`src/rtl/shift_exec_stage_pkg.sv`:
```
// Shared types and constants for the shift execute stage.
package shift_exec_stage_pkg;

    localparam int SHIFT_XLEN = 32;
    localparam int SHIFT_TAGW = 5;
    localparam int SHAMT_W    = 5;

    typedef enum logic [1:0] {
        SHIFT_OP_SLL  = 2'b00,
        SHIFT_OP_SRL  = 2'b01,
        SHIFT_OP_SRA  = 2'b10,
        SHIFT_OP_RSVD = 2'b11
    } shift_op_t;

    // Operands captured in S1; the shift amount is already resolved
    // from register or immediate.
    typedef struct packed {
        logic [SHIFT_XLEN-1:0] a;
        logic [SHAMT_W-1:0]    shamt;
        shift_op_t             op;
        logic [SHIFT_TAGW-1:0] tag;
    } s1_payload_t;

    // True when the op needs a right shift from the core shifter.
    function automatic logic is_right_shift(input shift_op_t op);
        return (op == SHIFT_OP_SRL) || (op == SHIFT_OP_SRA);
    endfunction

endpackage

```
`src/rtl/shift_exec_stage_shifter.sv`:
```
// Shared 32-bit combinational logarithmic shifter.
// op = 0 shifts left (SLL), op = 1 shifts right logically (SRL).
module shift_exec_stage_shifter
    import shift_exec_stage_pkg::*;
(
    input  logic [SHIFT_XLEN-1:0] a,
    input  logic [SHAMT_W-1:0]    shamt,
    input  logic                  op,
    output logic [SHIFT_XLEN-1:0] result
);

    // stage_val[k] holds the operand after the first k shift stages.
    logic [SHIFT_XLEN-1:0] stage_val [0:SHAMT_W];

    assign stage_val[0] = a;

    // Each stage shifts by a power of two when the matching shamt bit is set.
    generate
        for (genvar gi = 0; gi < SHAMT_W; gi++) begin : g_stage
            localparam int SH = 1 << gi;
            logic [SHIFT_XLEN-1:0] shifted;
            assign shifted = op ? (stage_val[gi] >> SH) : (stage_val[gi] << SH);
            assign stage_val[gi+1] = shamt[gi] ? shifted : stage_val[gi];
        end
    endgenerate

    assign result = stage_val[SHAMT_W];

endmodule

```
`src/rtl/shift_exec_stage.sv`:
```
// Two-register execute stage for shift micro-ops: operand capture in S1,
// shift plus SRA sign fill between S1 and S2, tagged result held in S2
// until writeback accepts it.
module shift_exec_stage
    import shift_exec_stage_pkg::*;
#(
    parameter int XLEN = SHIFT_XLEN,
    parameter int TAGW = SHIFT_TAGW
) (
    input  logic            clk,
    input  logic            rst_n,
    input  logic            flush,
    input  logic            in_valid,
    output logic            in_ready,
    input  logic [XLEN-1:0] in_a,
    input  logic [XLEN-1:0] in_rs2,
    input  logic [4:0]      in_imm,
    input  logic            in_use_imm,
    input  logic [1:0]      in_op,
    input  logic [TAGW-1:0] in_tag,
    output logic            out_valid,
    input  logic            out_ready,
    output logic [XLEN-1:0] out_result,
    output logic [TAGW-1:0] out_tag,
    output logic            out_illegal
);

    logic        s1_valid_reg;
    logic        s2_valid_reg;
    s1_payload_t s1_reg;
    s1_payload_t s1_next;

    logic            s1_adv;
    logic            s2_adv;
    logic            core_right;
    logic [XLEN-1:0] core_result;
    logic [XLEN-1:0] sign_mask;
    logic [XLEN-1:0] result_next;
    logic            illegal_next;

    logic [XLEN-1:0] result_reg;
    logic [TAGW-1:0] tag_reg;
    logic            illegal_reg;

    // An empty stage always accepts; a full stage accepts only if it can drain.
    assign s2_adv   = !s2_valid_reg || out_ready;
    assign s1_adv   = !s1_valid_reg || s2_adv;
    assign in_ready = s1_adv;

    // Resolve the shift amount before capture so S1 holds only what the shifter needs.
    always_comb begin
        s1_next       = '0;
        s1_next.a     = in_a;
        s1_next.shamt = in_use_imm ? in_imm : in_rs2[4:0];
        s1_next.op    = shift_op_t'(in_op);
        s1_next.tag   = in_tag;
    end

    // Pipeline occupancy; flush wins over any advance or acceptance.
    always_ff @(posedge clk or negedge rst_n) begin
        if (!rst_n) begin
            s1_valid_reg <= 1'b0;
            s2_valid_reg <= 1'b0;
        end else if (flush) begin
            s1_valid_reg <= 1'b0;
            s2_valid_reg <= 1'b0;
        end else begin
            if (s2_adv) begin
                s2_valid_reg <= s1_valid_reg;
            end
            if (s1_adv) begin
                s1_valid_reg <= in_valid;
            end
        end
    end

    // S1 operand capture; contents are meaningless while s1_valid_reg is low.
    always_ff @(posedge clk) begin
        if (in_valid && s1_adv) begin
            s1_reg <= s1_next;
        end
    end

    assign core_right = is_right_shift(s1_reg.op);

    shift_exec_stage_shifter u_shifter (
        .a      (s1_reg.a),
        .shamt  (s1_reg.shamt),
        .op     (core_right),
        .result (core_result)
    );

    // Upper bits vacated by a right shift, filled with ones for negative SRA.
    assign sign_mask = s1_reg.a[XLEN-1] ? ~({XLEN{1'b1}} >> s1_reg.shamt) : '0;

    // Final result select, including SRA fill and the reserved encoding.
    always_comb begin
        result_next  = '0;
        illegal_next = 1'b0;
        unique case (s1_reg.op)
            SHIFT_OP_SLL,
            SHIFT_OP_SRL:  result_next = core_result;
            SHIFT_OP_SRA:  result_next = core_result | sign_mask;
            SHIFT_OP_RSVD: illegal_next = 1'b1;
            default:       illegal_next = 1'b1;
        endcase
    end

    // S2 output register; reset to zero so idle outputs are clean.
    always_ff @(posedge clk or negedge rst_n) begin
        if (!rst_n) begin
            result_reg  <= '0;
            tag_reg     <= '0;
            illegal_reg <= 1'b0;
        end else if (s1_valid_reg && s2_adv) begin
            result_reg  <= result_next;
            tag_reg     <= s1_reg.tag;
            illegal_reg <= illegal_next;
        end
    end

    assign out_valid   = s2_valid_reg;
    assign out_result  = result_reg;
    assign out_tag     = tag_reg;
    assign out_illegal = illegal_reg;

endmodule
```
`config.mk`:
```
export PLATFORM = ihp-sg13g2
export DESIGN_NAME = shift_exec_stage
export DESIGN_NICKNAME = d
export VERILOG_FILES = /design/src/rtl/shift_exec_stage_pkg.sv /design/src/rtl/shift_exec_stage_shifter.sv /design/src/rtl/shift_exec_stage.sv
export SDC_FILE = /design/constraint.sdc
export NUM_CORES = 1
export LEC_CHECK = 0
export ABC_AREA = 1
export BUFFER_PORTS_ARGS = -buffer_cell sg13g2_buf_2
export CORE_UTILIZATION = 30
export DETAILED_ROUTE_END_ITERATION = 8
export PLACE_DENSITY_LB_ADDON = 0.2
export SLEW_MARGIN = 20
export SYNTH_ARGS = -nofsm -noshare
export SYNTH_HDL_FRONTEND = slang
export SYNTH_HIERARCHICAL = 1
export SYNTH_SLANG_ARGS = --single-unit
```
`constraint.sdc`:
```
create_clock -name clk -period 1.9 [get_ports clk]
set_input_delay 0.38 -clock clk [delete_from_list [all_inputs] [get_ports clk]]
set_output_delay 0.38 -clock clk [all_outputs]
set_load 0.01 [all_outputs]
```
Word level (Yosys, flattened, before mapping)

Index checks and enable logic that the tools add are counted.

Register bits: 84
Input bits: 82
Output and inout bits: 40
Word-level logic and storage cells: 44

Eq/ne operators: 3
Shift-type cells: 1
Mux-type cells: 18
Bitwise gates (word level): 2
Reduce and logical (&&, ||, !) cells: 11

Operators with widths:

| cell                    | count |
|---|---|
| $mux W32                | 11 |
| $pmux W32 S2            | 1 |
| $not A32 Y32            | 1 |
| $or A32 B32 Y32         | 1 |
| $shr A32 B5 Y32 const A | 1 |
| $mux W1                 | 5 |
| $mux W5                 | 1 |
| $eq A2 B2 Y1 const B    | 2 |
| $reduce_bool A2 Y1      | 2 |
| $logic_or A1 B1 Y1      | 3 |
| $eq A2 B1 Y1 const B    | 1 |
| $logic_and A1 B1 Y1     | 2 |
| $logic_not A1 Y1        | 2 |
| $logic_not A2 Y1        | 1 |
| $reduce_or A2 Y1        | 1 |

Logic depth before layout (Yosys ltp)

Gate-level depths: netlist of the first run.

Depth in word-level cells: 14
Gate-level depth with buffers: 19
Mapped depth without buffers: 17

By module

Netlist of the first run, hierarchy kept.

Modules (own cells, without submodules):

| module                   | instances | cells an instance | area each (um^2) | seq. area each (um^2) |
|---|---|---|---|---|
| shift_exec_stage         | 1         | 370               | 6841.6           | 4115.1 |
| shift_exec_stage_shifter | 1         | 625               | 5203.5           | 0.0 |

Worst setup path after synthesis of the first run

OpenSTA, ideal clock, no wires.

Path type: reg2reg
Start point: reg s1_reg[5] (netlist name)
End point: reg result_reg[26], in the netlist out_result[26]
Library setup time: 0.120 ns
Arrival: 1.599 ns
Data required time: 1.780 ns
Path slack: 0.182 ns
Stages on the path, launching flop included: 20
Path buffers: 2
Clock period less this slack: 1.718 ns
Path through: dfrbpq_1 xor2_1 buf_16 nand2_2 buf_8 nor2_2 nor2_2 nand3_1 nand3_1 nand2_1 nand3_1 nand2_1 nand3_1 nand2_1 nand2_1 nand2_1 nor2b_1 nand2_1 nand2_1 nand2_1

Word-level cells in the longest chain between the ends: 14
Elaborated cells on any way between the ends: 17
Classes of those cells: eq/ne: 2; mux: 11; bitwise: 1; reduce/logical: 3

Ends and longest elaborated chain:

| item                                         | RTL line                       | text |
|---|---|---|
| from (decl)                                  | shift_exec_stage.sv:30         | `s1_payload_t s1_reg;` |
| from (signal assigned)                       | shift_exec_stage.sv:80         | `s1_reg <= s1_next;` |
| $eq A2 B1 Y1 or $eq A2 B2 Y1 (tied branches) | shift_exec_stage_pkg.sv:26     | `return (op == SHIFT_OP_SRL) \|\| (op == SHIFT_OP_SRA);` |
| $logic_or A1 B1 Y1 (*)                       | shift_exec_stage_pkg.sv:26     |  |
| net core_right                               | shift_exec_stage.sv:35         | `logic core_right;` |
| $mux W32                                     | shift_exec_stage_shifter.sv:22 | `assign shifted = op ? (stage_val[gi] >> SH) : (stage_val[gi] << SH);` |
| $mux W32                                     | shift_exec_stage_shifter.sv:23 | `assign stage_val[gi+1] = shamt[gi] ? shifted : stage_val[gi];` |
| $mux W32                                     | shift_exec_stage_shifter.sv:22 |  |
| $mux W32                                     | shift_exec_stage_shifter.sv:23 |  |
| $mux W32                                     | shift_exec_stage_shifter.sv:22 |  |
| $mux W32                                     | shift_exec_stage_shifter.sv:23 |  |
| $mux W32                                     | shift_exec_stage_shifter.sv:22 |  |
| $mux W32                                     | shift_exec_stage_shifter.sv:23 |  |
| $mux W32                                     | shift_exec_stage_shifter.sv:22 |  |
| $mux W32 (*)                                 | shift_exec_stage_shifter.sv:23 |  |
| net core_result[26]                          | shift_exec_stage.sv:36         | `logic [XLEN-1:0] core_result;` |
| $or A32 B32 Y32                              | shift_exec_stage.sv:103        | `SHIFT_OP_SRA: result_next = core_result \| sign_mask;` |
| $pmux W32 S2 (*)                             | shift_exec_stage.sv:100        | `unique case (s1_reg.op)` |
| to (signal assigned)                         | shift_exec_stage.sv:116        | `result_reg <= result_next;` |
| to (decl)                                    | shift_exec_stage.sv:41         | `logic [XLEN-1:0] result_reg;` |

The timed path passes the listed nets; every way through them passes the cells marked *.
A chain may end at the register's enable or synchronous reset.

Worst setup path in the final report of the first run

Start point: reg s1_reg[6] (netlist name)
End point: reg result_reg[29], in the netlist out_result[29]

The elaborated chain is that of the path after synthesis.

==> impl_metrics.prom, run 1 <==
# TYPE chip_impl_metric gauge
chip_impl_info{name="outcome",value="complete, but fails checks"} 1
chip_impl_info{name="violations",value="max-fanout violations, negative setup slack"} 1
chip_impl_metric{name="grt.total_usage",unit="%"} 7.34
chip_impl_metric{name="timing.final.crit_period",unit="ns"} 1.95
chip_impl_metric{name="period_share",unit="%"} 103
chip_impl_metric{name="worst_path_buf_inv",unit=""} 5
chip_impl_metric{name="worst-path-max-fanout",unit=""} 7
chip_impl_metric{name="tapCellCount",unit=""} 0
chip_impl_metric{name="placed_cells_incl_taps",unit=""} 1269
chip_impl_metric{name="power.internal",unit="W"} 0.00502
chip_impl_metric{name="comb_power_share",unit="%"} 32.7
chip_impl_metric{name="setup_violators_final",unit=""} 8
chip_impl_info{name="crit_path_start",value="s1_reg[6]$_DFFE_PP_"} 1
chip_impl_metric{name="grt_first_pass_wirelength",unit="um"} 47600
chip_impl_info{name="timing.setup.critical_path_class",value="reg -> reg"} 1
chip_impl_metric{name="worst_reg_to_reg_cells",unit=""} 18
chip_impl_info{name="rsz0062_at_grt",value="true"} 1
chip_impl_info{name="terminating_pin_of_the_worst_hold_path",value="s1_valid_reg$_DFFE_PN0P_"} 1
chip_impl_metric{name="report.final.hold_viol_count",unit=""} 0
chip_impl_metric{name="slew-limit-headroom",unit="%"} 87.8
chip_impl_info{name="worst_setup_path_end_kind",value="flip-flop"} 1
chip_impl_info{name="start_kind",value="flip-flop"} 1
chip_impl_metric{name="ys.warnings.count",unit=""} 4
chip_impl_metric{name="layout.cells.non_filler",unit=""} 1320
chip_impl_metric{name="ff2ff_setup_slack",unit="ns"} -0.05
chip_impl_metric{name="num_io_pins",unit=""} 122
chip_impl_metric{name="hold_buffers",unit=""} 0
chip_impl_metric{name="dp_hpwl",unit="um"} 24500
chip_impl_metric{name="grt_max_degree",unit=""} 17
chip_impl_metric{name="syn-instance-count",unit=""} 995
chip_impl_metric{name="cap_viol_max_count",unit=""} 0
chip_impl_metric{name="initial_core_util",unit="%"} 30.7
chip_impl_info{name="synth_comb_area_leader",value="simple AND/OR/NAND/NOR gates"} 1
chip_impl_metric{name="gp_congestion",unit=""} 0.514
chip_impl_metric{name="fin_nets",unit=""} 1392
chip_impl_metric{name="initial_antenna_violation_count",unit=""} 0
chip_impl_metric{name="tritoncts.num_buffers",unit=""} 17
chip_impl_metric{name="drt-total-wl",unit="um"} 30200
chip_impl_metric{name="drive_above_1_share",unit="%"} 21.7
chip_impl_metric{name="worst_skew_pair.late_latency",unit="ns"} 0.31
chip_impl_metric{name="postSynthAreaPerCell",unit="sq um"} 12.1
chip_impl_metric{name="mappedNetlistArea",unit="sq um"} 12000
chip_impl_info{name="worstHoldPathType",value="in -> reg"} 1
chip_impl_metric{name="antenna-diode-count",unit=""} 0
chip_impl_metric{name="power_switching",unit="W"} 0.00209
chip_impl_metric{name="count_of_h_tree_levels_built_during_cts",unit=""} 4
chip_impl_metric{name="die_area",unit="sq um"} 55400
chip_impl_info{name="critical_path.most_common_cell",value="nand2_1"} 1
chip_impl_metric{name="crit_arrival",unit="ns"} 2.13
chip_impl_metric{name="pwr-share-clk",unit="%"} 27.1
chip_impl_metric{name="sequentialPowerShare",unit="%"} 40.2
chip_impl_metric{name="clk_sink_count",unit=""} 84
chip_impl_info{name="worstReg2RegEnd",value="out_result[29]$_DFFE_PN0P_"} 1
chip_impl_metric{name="power.density",unit="nW/um^2"} 457
chip_impl_metric{name="post_synth_and_or_nand_nor_area_fraction",unit="%"} 46.7
chip_impl_metric{name="ctsLongestPathBuffers",unit=""} 2
chip_impl_metric{name="route.detailed.vias_per_inst",unit=""} 5.42
chip_impl_metric{name="yosysUniqueCellTypes",unit=""} 31
chip_impl_metric{name="synth_compound_gate_area_share",unit="%"} 6.25
chip_impl_metric{name="cpPeakStageDelay",unit="ns"} 0.19
chip_impl_metric{name="largest_register_ff_count",unit=""} 44
chip_impl_info{name="critical_path_cell_with_the_highest_stage_delay",value="dfrbpq_2"} 1
chip_impl_metric{name="timing.fmax",unit="MHz"} 513
chip_impl_info{name="clk_root_buffer_cell",value="buf_8"} 1
chip_impl_info{name="hold_start",value="flush"} 1
chip_impl_metric{name="drt-wirelength-per-cell",unit="um"} 22.8
chip_impl_metric{name="overflow",unit=""} 0
chip_impl_metric{name="place.port_buffers",unit=""} 94
chip_impl_metric{name="slew_of_the_pin_with_the_lowest_slew_margin",unit="ns"} 0.306
chip_impl_metric{name="whs_path_depth",unit=""} 2
chip_impl_metric{name="route.vias.total",unit=""} 7156
chip_impl_metric{name="power.share.switching",unit="%"} 29.4
chip_impl_metric{name="fin_worst_skew",unit="ns"} 0.0161
chip_impl_metric{name="fp.coreArea",unit="sq um"} 39200
chip_impl_metric{name="dp_slack",unit="ns"} -0.112
chip_impl_metric{name="reported_leakage_power",unit="nW"} 1550
chip_impl_metric{name="synth_sequential_area_ratio",unit="%"} 34.2
chip_impl_metric{name="rows",unit=""} 52
chip_impl_metric{name="synthXorXnorAreaFrac",unit="%"} 0.121
chip_impl_metric{name="drtIter0Drc",unit=""} 312
chip_impl_metric{name="report.final.slew_viol_count",unit=""} 0
chip_impl_metric{name="vias_in_the_first_global_route",unit=""} 7456
chip_impl_metric{name="crit_required",unit="ns"} 2.08
chip_impl_info{name="crit_family",value="simple AND/OR/NAND/NOR gates"} 1
chip_impl_metric{name="layout-area-overhead-vs-synth",unit="%"} 29.1
chip_impl_metric{name="max-vdd-ir-drop",unit="mV"} 11.2
chip_impl_metric{name="die_h",unit="um"} 235
chip_impl_metric{name="post_drt_antenna_nets",unit=""} 0
chip_impl_metric{name="synth.ff_latch_count",unit=""} 84
chip_impl_metric{name="clkTransAtPathRegs",unit="ns"} 0.03
chip_impl_metric{name="first_pass_iters",unit=""} 6
chip_impl_metric{name="post-route-drc-count",unit=""} 0
chip_impl_info{name="worstReg2RegStart",value="s1_reg[6]$_DFFE_PP_"} 1
chip_impl_metric{name="utilization",unit="%"} 39.6
chip_impl_metric{name="nFillCells",unit=""} 2640
chip_impl_metric{name="die_width",unit="um"} 235
chip_impl_metric{name="fin_ws",unit="ns"} -0.0475
chip_impl_metric{name="pins_over_their_fanout_limit",unit=""} 1
chip_impl_metric{name="synth.area.mux_share",unit="%"} 4.82
chip_impl_info{name="tritoncts",value="done"} 1
chip_impl_info{name="critical_path.cell_chain",value="xor2_1, buf_8, buf_4, nor2_2, buf_4, buf_1, nand2_1, nand3_1, nand2_1, nand3_1, buf_1, nand2_1, nand3_1, nand2_1, nand2_1, nand2_1, nor2b_1, a21oi_1"} 1
cells in the final DEF, fill, tap and decap left out, types with 9 or more instances in the layout:
cell        n
nand2_1   338
nand3_1   166
buf_1     158
buf_2     121
dfrbpq_1   82
nor2_1     65
nand2_2    56
tiehi      44
inv_1      43
mux2_1     32
o21ai_1    31
nor2_2     28
buf_4      26
a21oi_1    22
a22oi_1    20
buf_16     16
nand2b_2   12
nand2b_1   11
nor2b_1    10
buf_8       9
cell families after synthesis:
group                  after synthesis
multiplexers                        32
flip-flops                          84
AND/OR/NAND/NOR                    700
buffers and inverters               99
XOR/XNOR                             1
other                                1
AO/OA/AOI/OAI                       78
cell usage after synthesis, drive strengths merged:
cell    instances  area [sq um]
nand2b         23           247
nor3            3          34.5
nor2b          13           122
nand4           6          65.3
tiehi           1          7.26
buf            60           708
nand3         166          1510
a22oi          20           217
nor2           93           748
dfrbpq         84          4120
and2            2          18.1
a21o            1          12.7
a21oi          26           241
o21ai          31           281
mux2           32           581
inv            39           240
nand2         394          2890
xor2            1          14.5
power groups by stage:
stage          logic [W]  clock network [W]  registers [W]
3_5_place_dp     0.00214                  0        0.00288
4_1_cts          0.00218            0.00197        0.00286
2_1_floorplan    0.00123                  0        0.00288
3_3_place_gp     0.00212                  0        0.00288
5_1_grt          0.00260            0.00204        0.00289
6_report         0.00232            0.00192        0.00286
layout make-up:
class / instances / area (sq um) / share of cell area [%]
flip-flops and latches: 84 / 4120 / 26.5
clock buffers: 17 / 749 / 4.82
inverters: 39 / 252 / 1.62
clock inverters: 12 / 65.3 / 0.420
multi-input cells: 811 / 7240 / 46.5
tie cells: 44 / 319 / 2.05
repair buffers: 313 / 2810 / 18.1
metrics by stage:
step	TNS, ns	total power (W)	area [sq um]	hold WS, ns
2_1_floorplan	0	0.00410	12400	0.271
3_3_place_gp	-0.671	0.00501	14200	0.278
3_5_place_dp	-0.987	0.00502	14200	0.283
4_1_cts	-0.0670	0.00702	15100	0.173
5_1_grt	-5.45	0.00752	15600	0.170
6_report	-0.222	0.00711	15600	0.200
per-layer routing:
layer | vias to the layer above | GRT usage (%) | wire length [um]
Metal5 | - | 0 | 0
Metal2 | 3172 | 16.9 | 15300
Metal4 | 0 | 0 | 378
Metal1 | 3900 | - | -
Metal3 | 84 | 12.8 | 14500
worst max path at each step:
stage	to	slack [ns]	cells after the start
3_3_place_gp	out_result[27]$_DFFE_PN0P_	-0.08	19
6_report	out_result[29]$_DFFE_PN0P_	-0.05	18
4_1_cts	out_result[2]$_DFFE_PN0P_	-0.03	18
5_1_grt	out_result[2]$_DFFE_PN0P_	-0.21	18
3_5_place_dp	out_result[27]$_DFFE_PN0P_	-0.11	19
2_1_floorplan	out_result[26]$_DFFE_PN0P_	0.18	19
worst reg2reg max path: stages (launching register included):
cell	delay, ns
dfrbpq_2	0.19
xor2_1	0.13
buf_8	0.12
buf_4	0.12
nor2_2	0.05
buf_4	0.09
buf_1	0.10
nand2_1	0.05
nand3_1	0.15
nand2_1	0.06
nand3_1	0.13
buf_1	0.11
nand2_1	0.04
nand3_1	0.14
nand2_1	0.06
nand2_1	0.05
nand2_1	0.06
nor2b_1	0.11
a21oi_1	0.07
timing repair:
action,in CTS,in global routing
resized for setup,15,77
setup buffers,7,16
endpoints found under the setup margin,26,32
pin swaps,19,48
Note: power is estimated with default switching activity, not from simulation.
==> run 2, diff against run 1 <==
- SYNTH_HIERARCHICAL: 1 -> not set
==> impl_metrics.prom, run 2 <==
# TYPE chip_impl_metric gauge
chip_impl_metric{name="rows",unit=""} 51
chip_impl_info{name="synthTopCellsByArea",value="dfrbpq_1 35%, nand2_1 24%, nand3_1 16%"} 1
chip_impl_metric{name="worst-path-max-fanout",unit=""} 8
chip_impl_metric{name="slew-limit-headroom",unit="%"} 85.4
chip_impl_metric{name="fin_worst_skew",unit="ns"} 0.0139
chip_impl_info{name="synth_area_leader_cell",value="dfrbpq_1"} 1
chip_impl_metric{name="fin_ws",unit="ns"} 0.132
chip_impl_info{name="tritoncts",value="done"} 1
chip_impl_metric{name="antenna-diode-count",unit=""} 0
chip_impl_metric{name="power",unit="W"} 0.00671
chip_impl_metric{name="ctsLongestPathBuffers",unit=""} 2
chip_impl_metric{name="report.final.hold_viol_count",unit=""} 0
chip_impl_metric{name="dp_slack",unit="ns"} 0.0299
chip_impl_metric{name="fin_nets",unit=""} 1357
chip_impl_info{name="timing.setup.critical_path_class",value="reg -> reg"} 1
chip_impl_metric{name="drtIter0Drc",unit=""} 378
chip_impl_metric{name="report.final.slew_viol_count",unit=""} 0
chip_impl_metric{name="tritoncts.num_buffers",unit=""} 17
chip_impl_metric{name="syn-instance-count",unit=""} 995
chip_impl_info{name="crit_family",value="simple AND/OR/NAND/NOR gates"} 1
chip_impl_metric{name="dp_hpwl",unit="um"} 25400
chip_impl_info{name="critical_path.most_common_cell",value="nand2_1"} 1
chip_impl_metric{name="sequentialPowerShare",unit="%"} 42.2
chip_impl_metric{name="period_share",unit="%"} 93.1
chip_impl_metric{name="power.internal",unit="W"} 0.00481
chip_impl_metric{name="reported_leakage_power",unit="nW"} 1500
chip_impl_metric{name="slew_of_the_pin_with_the_lowest_slew_margin",unit="ns"} 0.367
chip_impl_metric{name="power.share.switching",unit="%"} 28.3
chip_impl_metric{name="power_switching",unit="W"} 0.00190
chip_impl_metric{name="worst_path_buf_inv",unit=""} 4
chip_impl_metric{name="fp.coreArea",unit="sq um"} 38000
chip_impl_metric{name="netlist.area_leader.share",unit="%"} 35.0
chip_impl_metric{name="hold_buffers",unit=""} 0
chip_impl_metric{name="gp_congestion",unit=""} 0.520
chip_impl_metric{name="grt_first_pass_wirelength",unit="um"} 47800
chip_impl_metric{name="pins_over_their_fanout_limit",unit=""} 1
chip_impl_metric{name="grt.total_usage",unit="%"} 7.63
chip_impl_metric{name="max-vdd-ir-drop",unit="mV"} 13.5
chip_impl_metric{name="yosysUniqueCellTypes",unit=""} 22
chip_impl_metric{name="overflow",unit=""} 0
chip_impl_metric{name="largest_register_ff_count",unit=""} 44
chip_impl_metric{name="timing.final.crit_period",unit="ns"} 1.77
chip_impl_info{name="clk_root_buffer_cell",value="buf_8"} 1
chip_impl_info{name="final_common_cell",value="nand2_1"} 1
chip_impl_metric{name="count_of_h_tree_levels_built_during_cts",unit=""} 4
chip_impl_info{name="violations",value="max-fanout violations"} 1
chip_impl_metric{name="post-route-drc-count",unit=""} 0
chip_impl_metric{name="drt-wirelength-per-cell",unit="um"} 24.0
chip_impl_info{name="start_kind",value="flip-flop"} 1
chip_impl_metric{name="cpPeakStageDelay",unit="ns"} 0.20
chip_impl_info{name="worstHoldPathType",value="in -> reg"} 1
chip_impl_metric{name="clk_sink_count",unit=""} 84
chip_impl_metric{name="clkTransAtPathRegs",unit="ns"} 0.03
chip_impl_info{name="synthMostInstantiatedCell",value="nand2_1"} 1
chip_impl_metric{name="die_width",unit="um"} 233
chip_impl_metric{name="synth.ff_latch_count",unit=""} 84
chip_impl_metric{name="crit_arrival",unit="ns"} 1.96
chip_impl_metric{name="dr_wl_metal3",unit="um"} 15000
chip_impl_info{name="most-common-layout-cells",value="379 x nand2_1, 213 x nand3_1, 139 x buf_1"} 1
chip_impl_info{name="top_cells_by_count_synth",value="382 x nand2_1, 213 x nand3_1, 84 x dfrbpq_1"} 1
chip_impl_metric{name="postSynthAreaPerCell",unit="sq um"} 11.8
chip_impl_metric{name="route.vias.total",unit=""} 7180
chip_impl_metric{name="setup_violators_final",unit=""} 0
chip_impl_metric{name="mappedNetlistArea",unit="sq um"} 11700
chip_impl_metric{name="setup_total_negative_slack",unit="ns"} 0
chip_impl_metric{name="comb_power_share",unit="%"} 29.4
chip_impl_metric{name="route.detailed.vias_per_inst",unit=""} 5.59
chip_impl_metric{name="power.density",unit="nW/um^2"} 452
chip_impl_info{name="critical_path.cell_chain",value="inv_2, nand2_2, nand2_2, buf_8, buf_2, nand2_1, nand3_1, nand3_1, nand3_1, buf_4, nand2_1, nand3_1, nand2_1, nand3_1, nand2_1, nand2_1, nand2_1, nand2_1"} 1
chip_impl_metric{name="cap_viol_max_count",unit=""} 0
chip_impl_metric{name="num_io_pins",unit=""} 122
chip_impl_metric{name="worst_skew_pair.late_latency",unit="ns"} 0.31
chip_impl_metric{name="grt_max_degree",unit=""} 17
chip_impl_metric{name="crit_required",unit="ns"} 2.09
chip_impl_metric{name="place.port_buffers",unit=""} 94
chip_impl_metric{name="initial_core_util",unit="%"} 30.9
chip_impl_metric{name="post_drt_antenna_nets",unit=""} 0
chip_impl_info{name="outcome",value="complete, but fails checks"} 1
chip_impl_metric{name="vias_in_the_first_global_route",unit=""} 7397
chip_impl_metric{name="synth_sequential_area_ratio",unit="%"} 35.0
chip_impl_metric{name="metal4_length",unit="um"} 577
chip_impl_info{name="worst_setup_path_end_kind",value="flip-flop"} 1
chip_impl_metric{name="drt-total-wl",unit="um"} 30800
chip_impl_metric{name="pwr-share-clk",unit="%"} 28.4
chip_impl_info{name="critical_path_cell_with_the_highest_stage_delay",value="dfrbpq_2"} 1
chip_impl_metric{name="layout-area-overhead-vs-synth",unit="%"} 26.4
chip_impl_metric{name="drive_above_1_share",unit="%"} 13.9
chip_impl_metric{name="route.layer.metal2.wl",unit="um"} 15200
chip_impl_metric{name="first_pass_iters",unit=""} 5
chip_impl_info{name="rsz0062_at_grt",value="true"} 1
chip_impl_info{name="ys_dominant_reg_cell",value="dfrbpq_1"} 1
chip_impl_metric{name="timing.fmax",unit="MHz"} 566
chip_impl_metric{name="die_h",unit="um"} 233
chip_impl_metric{name="die_area",unit="sq um"} 54200
chip_impl_metric{name="tapCellCount",unit=""} 0
chip_impl_metric{name="ys.warnings.count",unit=""} 1
chip_impl_metric{name="initial_antenna_violation_count",unit=""} 0
-- run 2: cell types whose count changed after synthesis, moves of 7 or more --
cell,change
nor2b_1,-8
nand3_1,+47
a21oi_1,+20
buf_1,+15
a22oi_1,-12
nand2b_1,+21
nand2b_2,-7
nor2_2,-20
nor2_1,-35
nor3_1,+8
-- run 2: area by class of cell --
| type | instances | area, sq um |
|---|---|---|
| fillers | 2595 | 23200 |
| multi-input cells | 805 | 6850 |
| flip-flops and latches | 84 | 4120 |
| repair buffers | 286 | 2540 |
| clock buffers | 17 | 749 |
| tie cells | 44 | 319 |
| inverters | 37 | 209 |
| clock inverters | 12 | 65.3 |
-- run 2: cells by family (layout without fill, tap and decap cells) --
kind of cell	Yosys count	count (layout)	share of synthesized area (%)
AO/OA/AOI/OAI	85	85	6.84
buffers and inverters	105	352	6.80
flip-flops	84	84	35.0
multiplexers	27	27	4.17
other	1	44	0.0618
AND/OR/NAND/NOR	693	693	47.1
-- run 2: metal layers --
| metal | GRT usage (%) | share of wire, % |
|---|---|---|
| Metal4 | 0.0321 | 1.9 |
| Metal2 | 17.4 | 49 |
| Metal3 | 13.5 | 49 |
| Metal5 | 0 | 0 |
-- run 2: power groups by stage --
stage / combinational [W] / clock [W] / sequential (W)
2_1_floorplan: 0.00108 / 0 / 0.00285
3_3_place_gp: 0.00188 / 0 / 0.00285
3_5_place_dp: 0.00188 / 0 / 0.00285
4_1_cts: 0.00189 / 0.00196 / 0.00283
5_1_grt: 0.00221 / 0.00203 / 0.00285
6_report: 0.00197 / 0.00191 / 0.00283
-- run 2: final timing paths --
path | from | endpoint | slack, ns | cells after the start
max | s1_reg[5]$_DFFE_PP_ | out_result[16]$_DFFE_PN0P_ | 0.13 | 18
min | flush | s1_valid_reg$_DFFE_PN0P_ | 0.19 | 2
max reg2reg | s1_reg[5]$_DFFE_PP_ | out_result[16]$_DFFE_PN0P_ | 0.13 | 18
min reg2reg | out_tag[2]$_DFFE_PN0P_ | out_tag[2]$_DFFE_PN0P_ | 0.29 | 2
max in group asynchronous | rst_n | out_tag[2]$_DFFE_PN0P_ | 1.11 | 3
min in group asynchronous | rst_n | out_result[19]$_DFFE_PN0P_ | 0.31 | 1
-- run 2: per-stage QoR --
step,cell area (sq um),hold WS (ns),utilization (%),cells
after global routing,14800,0.153,39.0,1285
after CTS,14600,0.164,38.3,1262
after floorplan,12100,0.271,-,1038
after detailed placement,13800,0.283,36.2,1233
after global placement,13800,0.281,36.2,1232
final,14800,0.193,39.0,1285
-- run 2: timing repair --
action                     4_1_cts  5_1_grt
setup endpoints to repair        0       32
setup buffers                    0       23
gates resized for setup          0       12
==> run 3, diff against run 2 <==
- CORE_UTILIZATION: 30 -> 40
- SLEW_MARGIN: 20 -> 10
==> impl_metrics.prom, run 3 (synthesis results as in run 2) <==
# TYPE chip_impl_metric gauge
chip_impl_metric{name="setup_violators_final",unit=""} 0
chip_impl_metric{name="place.port_buffers",unit=""} 94
chip_impl_metric{name="report.final.hold_viol_count",unit=""} 0
chip_impl_metric{name="power",unit="W"} 0.00669
chip_impl_metric{name="fin_worst_skew",unit="ns"} 0.00404
chip_impl_metric{name="crit_required",unit="ns"} 2.08
chip_impl_metric{name="comb_power_share",unit="%"} 29.7
chip_impl_metric{name="largest_register_ff_count",unit=""} 44
chip_impl_info{name="clk_root_buffer_cell",value="buf_8"} 1
chip_impl_metric{name="fp.coreArea",unit="sq um"} 28400
chip_impl_metric{name="dp_hpwl",unit="um"} 23800
chip_impl_metric{name="route.detailed.vias_per_inst",unit=""} 5.64
chip_impl_metric{name="count_of_h_tree_levels_built_during_cts",unit=""} 4
chip_impl_metric{name="max-vdd-ir-drop",unit="mV"} 15.8
chip_impl_metric{name="slew_of_the_pin_with_the_lowest_slew_margin",unit="ns"} 0.386
chip_impl_info{name="timing.setup.critical_path_class",value="reg -> reg"} 1
chip_impl_metric{name="drive_above_1_share",unit="%"} 14.2
chip_impl_metric{name="metal4_length",unit="um"} 1040
chip_impl_metric{name="grt.total_usage",unit="%"} 9.21
chip_impl_metric{name="drt-total-wl",unit="um"} 28800
chip_impl_metric{name="post-route-drc-count",unit=""} 0
chip_impl_info{name="outcome",value="complete, but fails checks"} 1
chip_impl_metric{name="drtIter0Drc",unit=""} 420
chip_impl_metric{name="clkTransAtPathRegs",unit="ns"} 0.03
chip_impl_metric{name="overflow",unit=""} 0
chip_impl_info{name="rsz0062_at_grt",value="true"} 1
chip_impl_metric{name="hold_buffers",unit=""} 0
chip_impl_metric{name="grt_first_pass_wirelength",unit="um"} 45400
chip_impl_metric{name="clk_sink_count",unit=""} 84
chip_impl_metric{name="worst_reg_to_reg_cells",unit=""} 18
chip_impl_metric{name="timing.fmax",unit="MHz"} 550
chip_impl_metric{name="drt-wirelength-per-cell",unit="um"} 22.3
chip_impl_metric{name="layout-area-overhead-vs-synth",unit="%"} 28.0
chip_impl_metric{name="gp_congestion",unit=""} 0.533
chip_impl_metric{name="nFillCells",unit=""} 1745
chip_impl_info{name="tritoncts",value="done"} 1
chip_impl_metric{name="antenna-diode-count",unit=""} 0
chip_impl_metric{name="pins_over_their_fanout_limit",unit=""} 1
chip_impl_metric{name="whs_path_depth",unit=""} 2
chip_impl_metric{name="cap_viol_max_count",unit=""} 0
chip_impl_metric{name="timing.final.crit_period",unit="ns"} 1.82
chip_impl_metric{name="initial_core_util",unit="%"} 41.3
chip_impl_metric{name="tapCellCount",unit=""} 0
chip_impl_metric{name="route.vias.total",unit=""} 7289
chip_impl_metric{name="reported_leakage_power",unit="nW"} 906
chip_impl_metric{name="grt_max_degree",unit=""} 17
chip_impl_info{name="worstHoldPathType",value="in -> reg"} 1
chip_impl_metric{name="post_drt_antenna_nets",unit=""} 0
chip_impl_metric{name="dr_wl_metal3",unit="um"} 14000
chip_impl_metric{name="sequentialPowerShare",unit="%"} 42.3
chip_impl_metric{name="crit_arrival",unit="ns"} 2.00
chip_impl_metric{name="rows",unit=""} 44
chip_impl_metric{name="tritoncts.num_buffers",unit=""} 17
chip_impl_metric{name="route.layer.metal2.wl",unit="um"} 13700
chip_impl_info{name="violations",value="max-fanout violations"} 1
chip_impl_metric{name="vias_in_the_first_global_route",unit=""} 7265
chip_impl_metric{name="die_h",unit="um"} 206
chip_impl_metric{name="die_area",unit="sq um"} 42600
chip_impl_metric{name="worst_skew_pair.late_latency",unit="ns"} 0.30
chip_impl_info{name="final_common_cell",value="nand2_1"} 1
chip_impl_metric{name="power.density",unit="nW/um^2"} 445
chip_impl_metric{name="report.final.slew_viol_count",unit=""} 0
chip_impl_metric{name="slew-limit-headroom",unit="%"} 84.6
chip_impl_metric{name="power_switching",unit="W"} 0.00185
chip_impl_metric{name="ctsLongestPathBuffers",unit=""} 2
chip_impl_metric{name="power.share.switching",unit="%"} 27.7
chip_impl_metric{name="power.internal",unit="W"} 0.00484
chip_impl_metric{name="fin_nets",unit=""} 1365
chip_impl_info{name="worst_setup_path_end_kind",value="flip-flop"} 1
chip_impl_metric{name="worst-path-max-fanout",unit=""} 6
chip_impl_metric{name="period_share",unit="%"} 95.7
chip_impl_metric{name="first_pass_iters",unit=""} 4
chip_impl_info{name="most-common-layout-cells",value="371 x nand2_1, 213 x nand3_1, 150 x buf_1"} 1
chip_impl_metric{name="pwr-share-clk",unit="%"} 28.0
chip_impl_metric{name="num_io_pins",unit=""} 122
chip_impl_metric{name="die_width",unit="um"} 206
chip_impl_metric{name="worst_hold_slack",unit="ns"} 0.196
chip_impl_info{name="start_kind",value="flip-flop"} 1
chip_impl_metric{name="initial_antenna_violation_count",unit=""} 0
==> run 3: area by class of cell <==
class	instances	area [sq um]	share of cell area, %
multi-input combinational	805	6880	45.7
clock inverter	12	65.3	0.434
timing repair buffer	294	2690	17.9
tie	44	319	2.12
inverter	37	216	1.44
clock buffer	17	749	4.98
sequential	84	4120	27.4
==> run 3: layer usage <==
layer	GRT usage [%]	part of all wire (%)	vias to the layer above
Metal5	0	0.16	-
Metal4	0	3.6	5
Metal3	16.0	49	171
Metal2	21.3	48	3243
Metal1	-	-	3870
==> run 3: per-stage QoR <==
| step | area (sq um) | setup slack, ns | instances | TNS (ns) | utilization [%] |
|---|---|---|---|---|---|
| 2_1_floorplan | 12100 | 0.507 | 1038 | 0 | - |
| 3_3_place_gp | 13900 | 0.0452 | 1243 | 0 | 49.0 |
| 3_5_place_dp | 13900 | 0.0305 | 1243 | 0 | 49.0 |
| 4_1_cts | 14700 | 0.0270 | 1272 | 0 | 51.8 |
| 5_1_grt | 15000 | -0.0551 | 1293 | -0.380 | 52.9 |
| 6_report | 15000 | 0.0823 | 1293 | 0 | 52.9 |
==> run 3: what timing repair did <==
action                     4_1_cts  5_1_grt
setup endpoints to repair        0       32
setup buffers                    0       21
gates resized for setup          0       28
==> run 3: power by group through the flow <==
stage	combinational, W	clock (W)	sequential (W)
floorplan	0.00108	0	0.00285
global placement	0.00188	0	0.00284
detailed placement	0.00188	0	0.00285
CTS	0.00189	0.00192	0.00283
global route	0.00221	0.00199	0.00286
finish	0.00199	0.00187	0.00283
==> run 3: worst max-delay path: stages (launching register included) <==
cell and delay, ns:
dfrbpq_2 0.21, nand2_2 0.12, nand2_2 0.08, buf_4 0.11
nor2_1 0.05, buf_8 0.09, buf_1 0.11, nand3_1 0.06
nand3_1 0.17, buf_1 0.11, nand2_1 0.03, nand3_1 0.12
buf_1 0.11, nand2_1 0.04, nand2_1 0.05, a21oi_1 0.07
nand2_1 0.06, nand2_1 0.04, nand2_1 0.05
==> run 3: final timing paths <==
check,slack (ns),startpoint,to
min in group asynchronous,0.31,rst_n,out_result[17]$_DFFE_PN0P_
min,0.20,flush,s1_valid_reg$_DFFE_PN0P_
max,0.08,s1_reg[5]$_DFFE_PP_,out_result[26]$_DFFE_PN0P_
max in group asynchronous,1.12,rst_n,out_valid$_DFFE_PN0P_
max reg2reg,0.08,s1_reg[5]$_DFFE_PP_,out_result[26]$_DFFE_PN0P_
min reg2reg,0.29,out_result[3]$_DFFE_PN0P_,out_result[3]$_DFFE_PN0P_
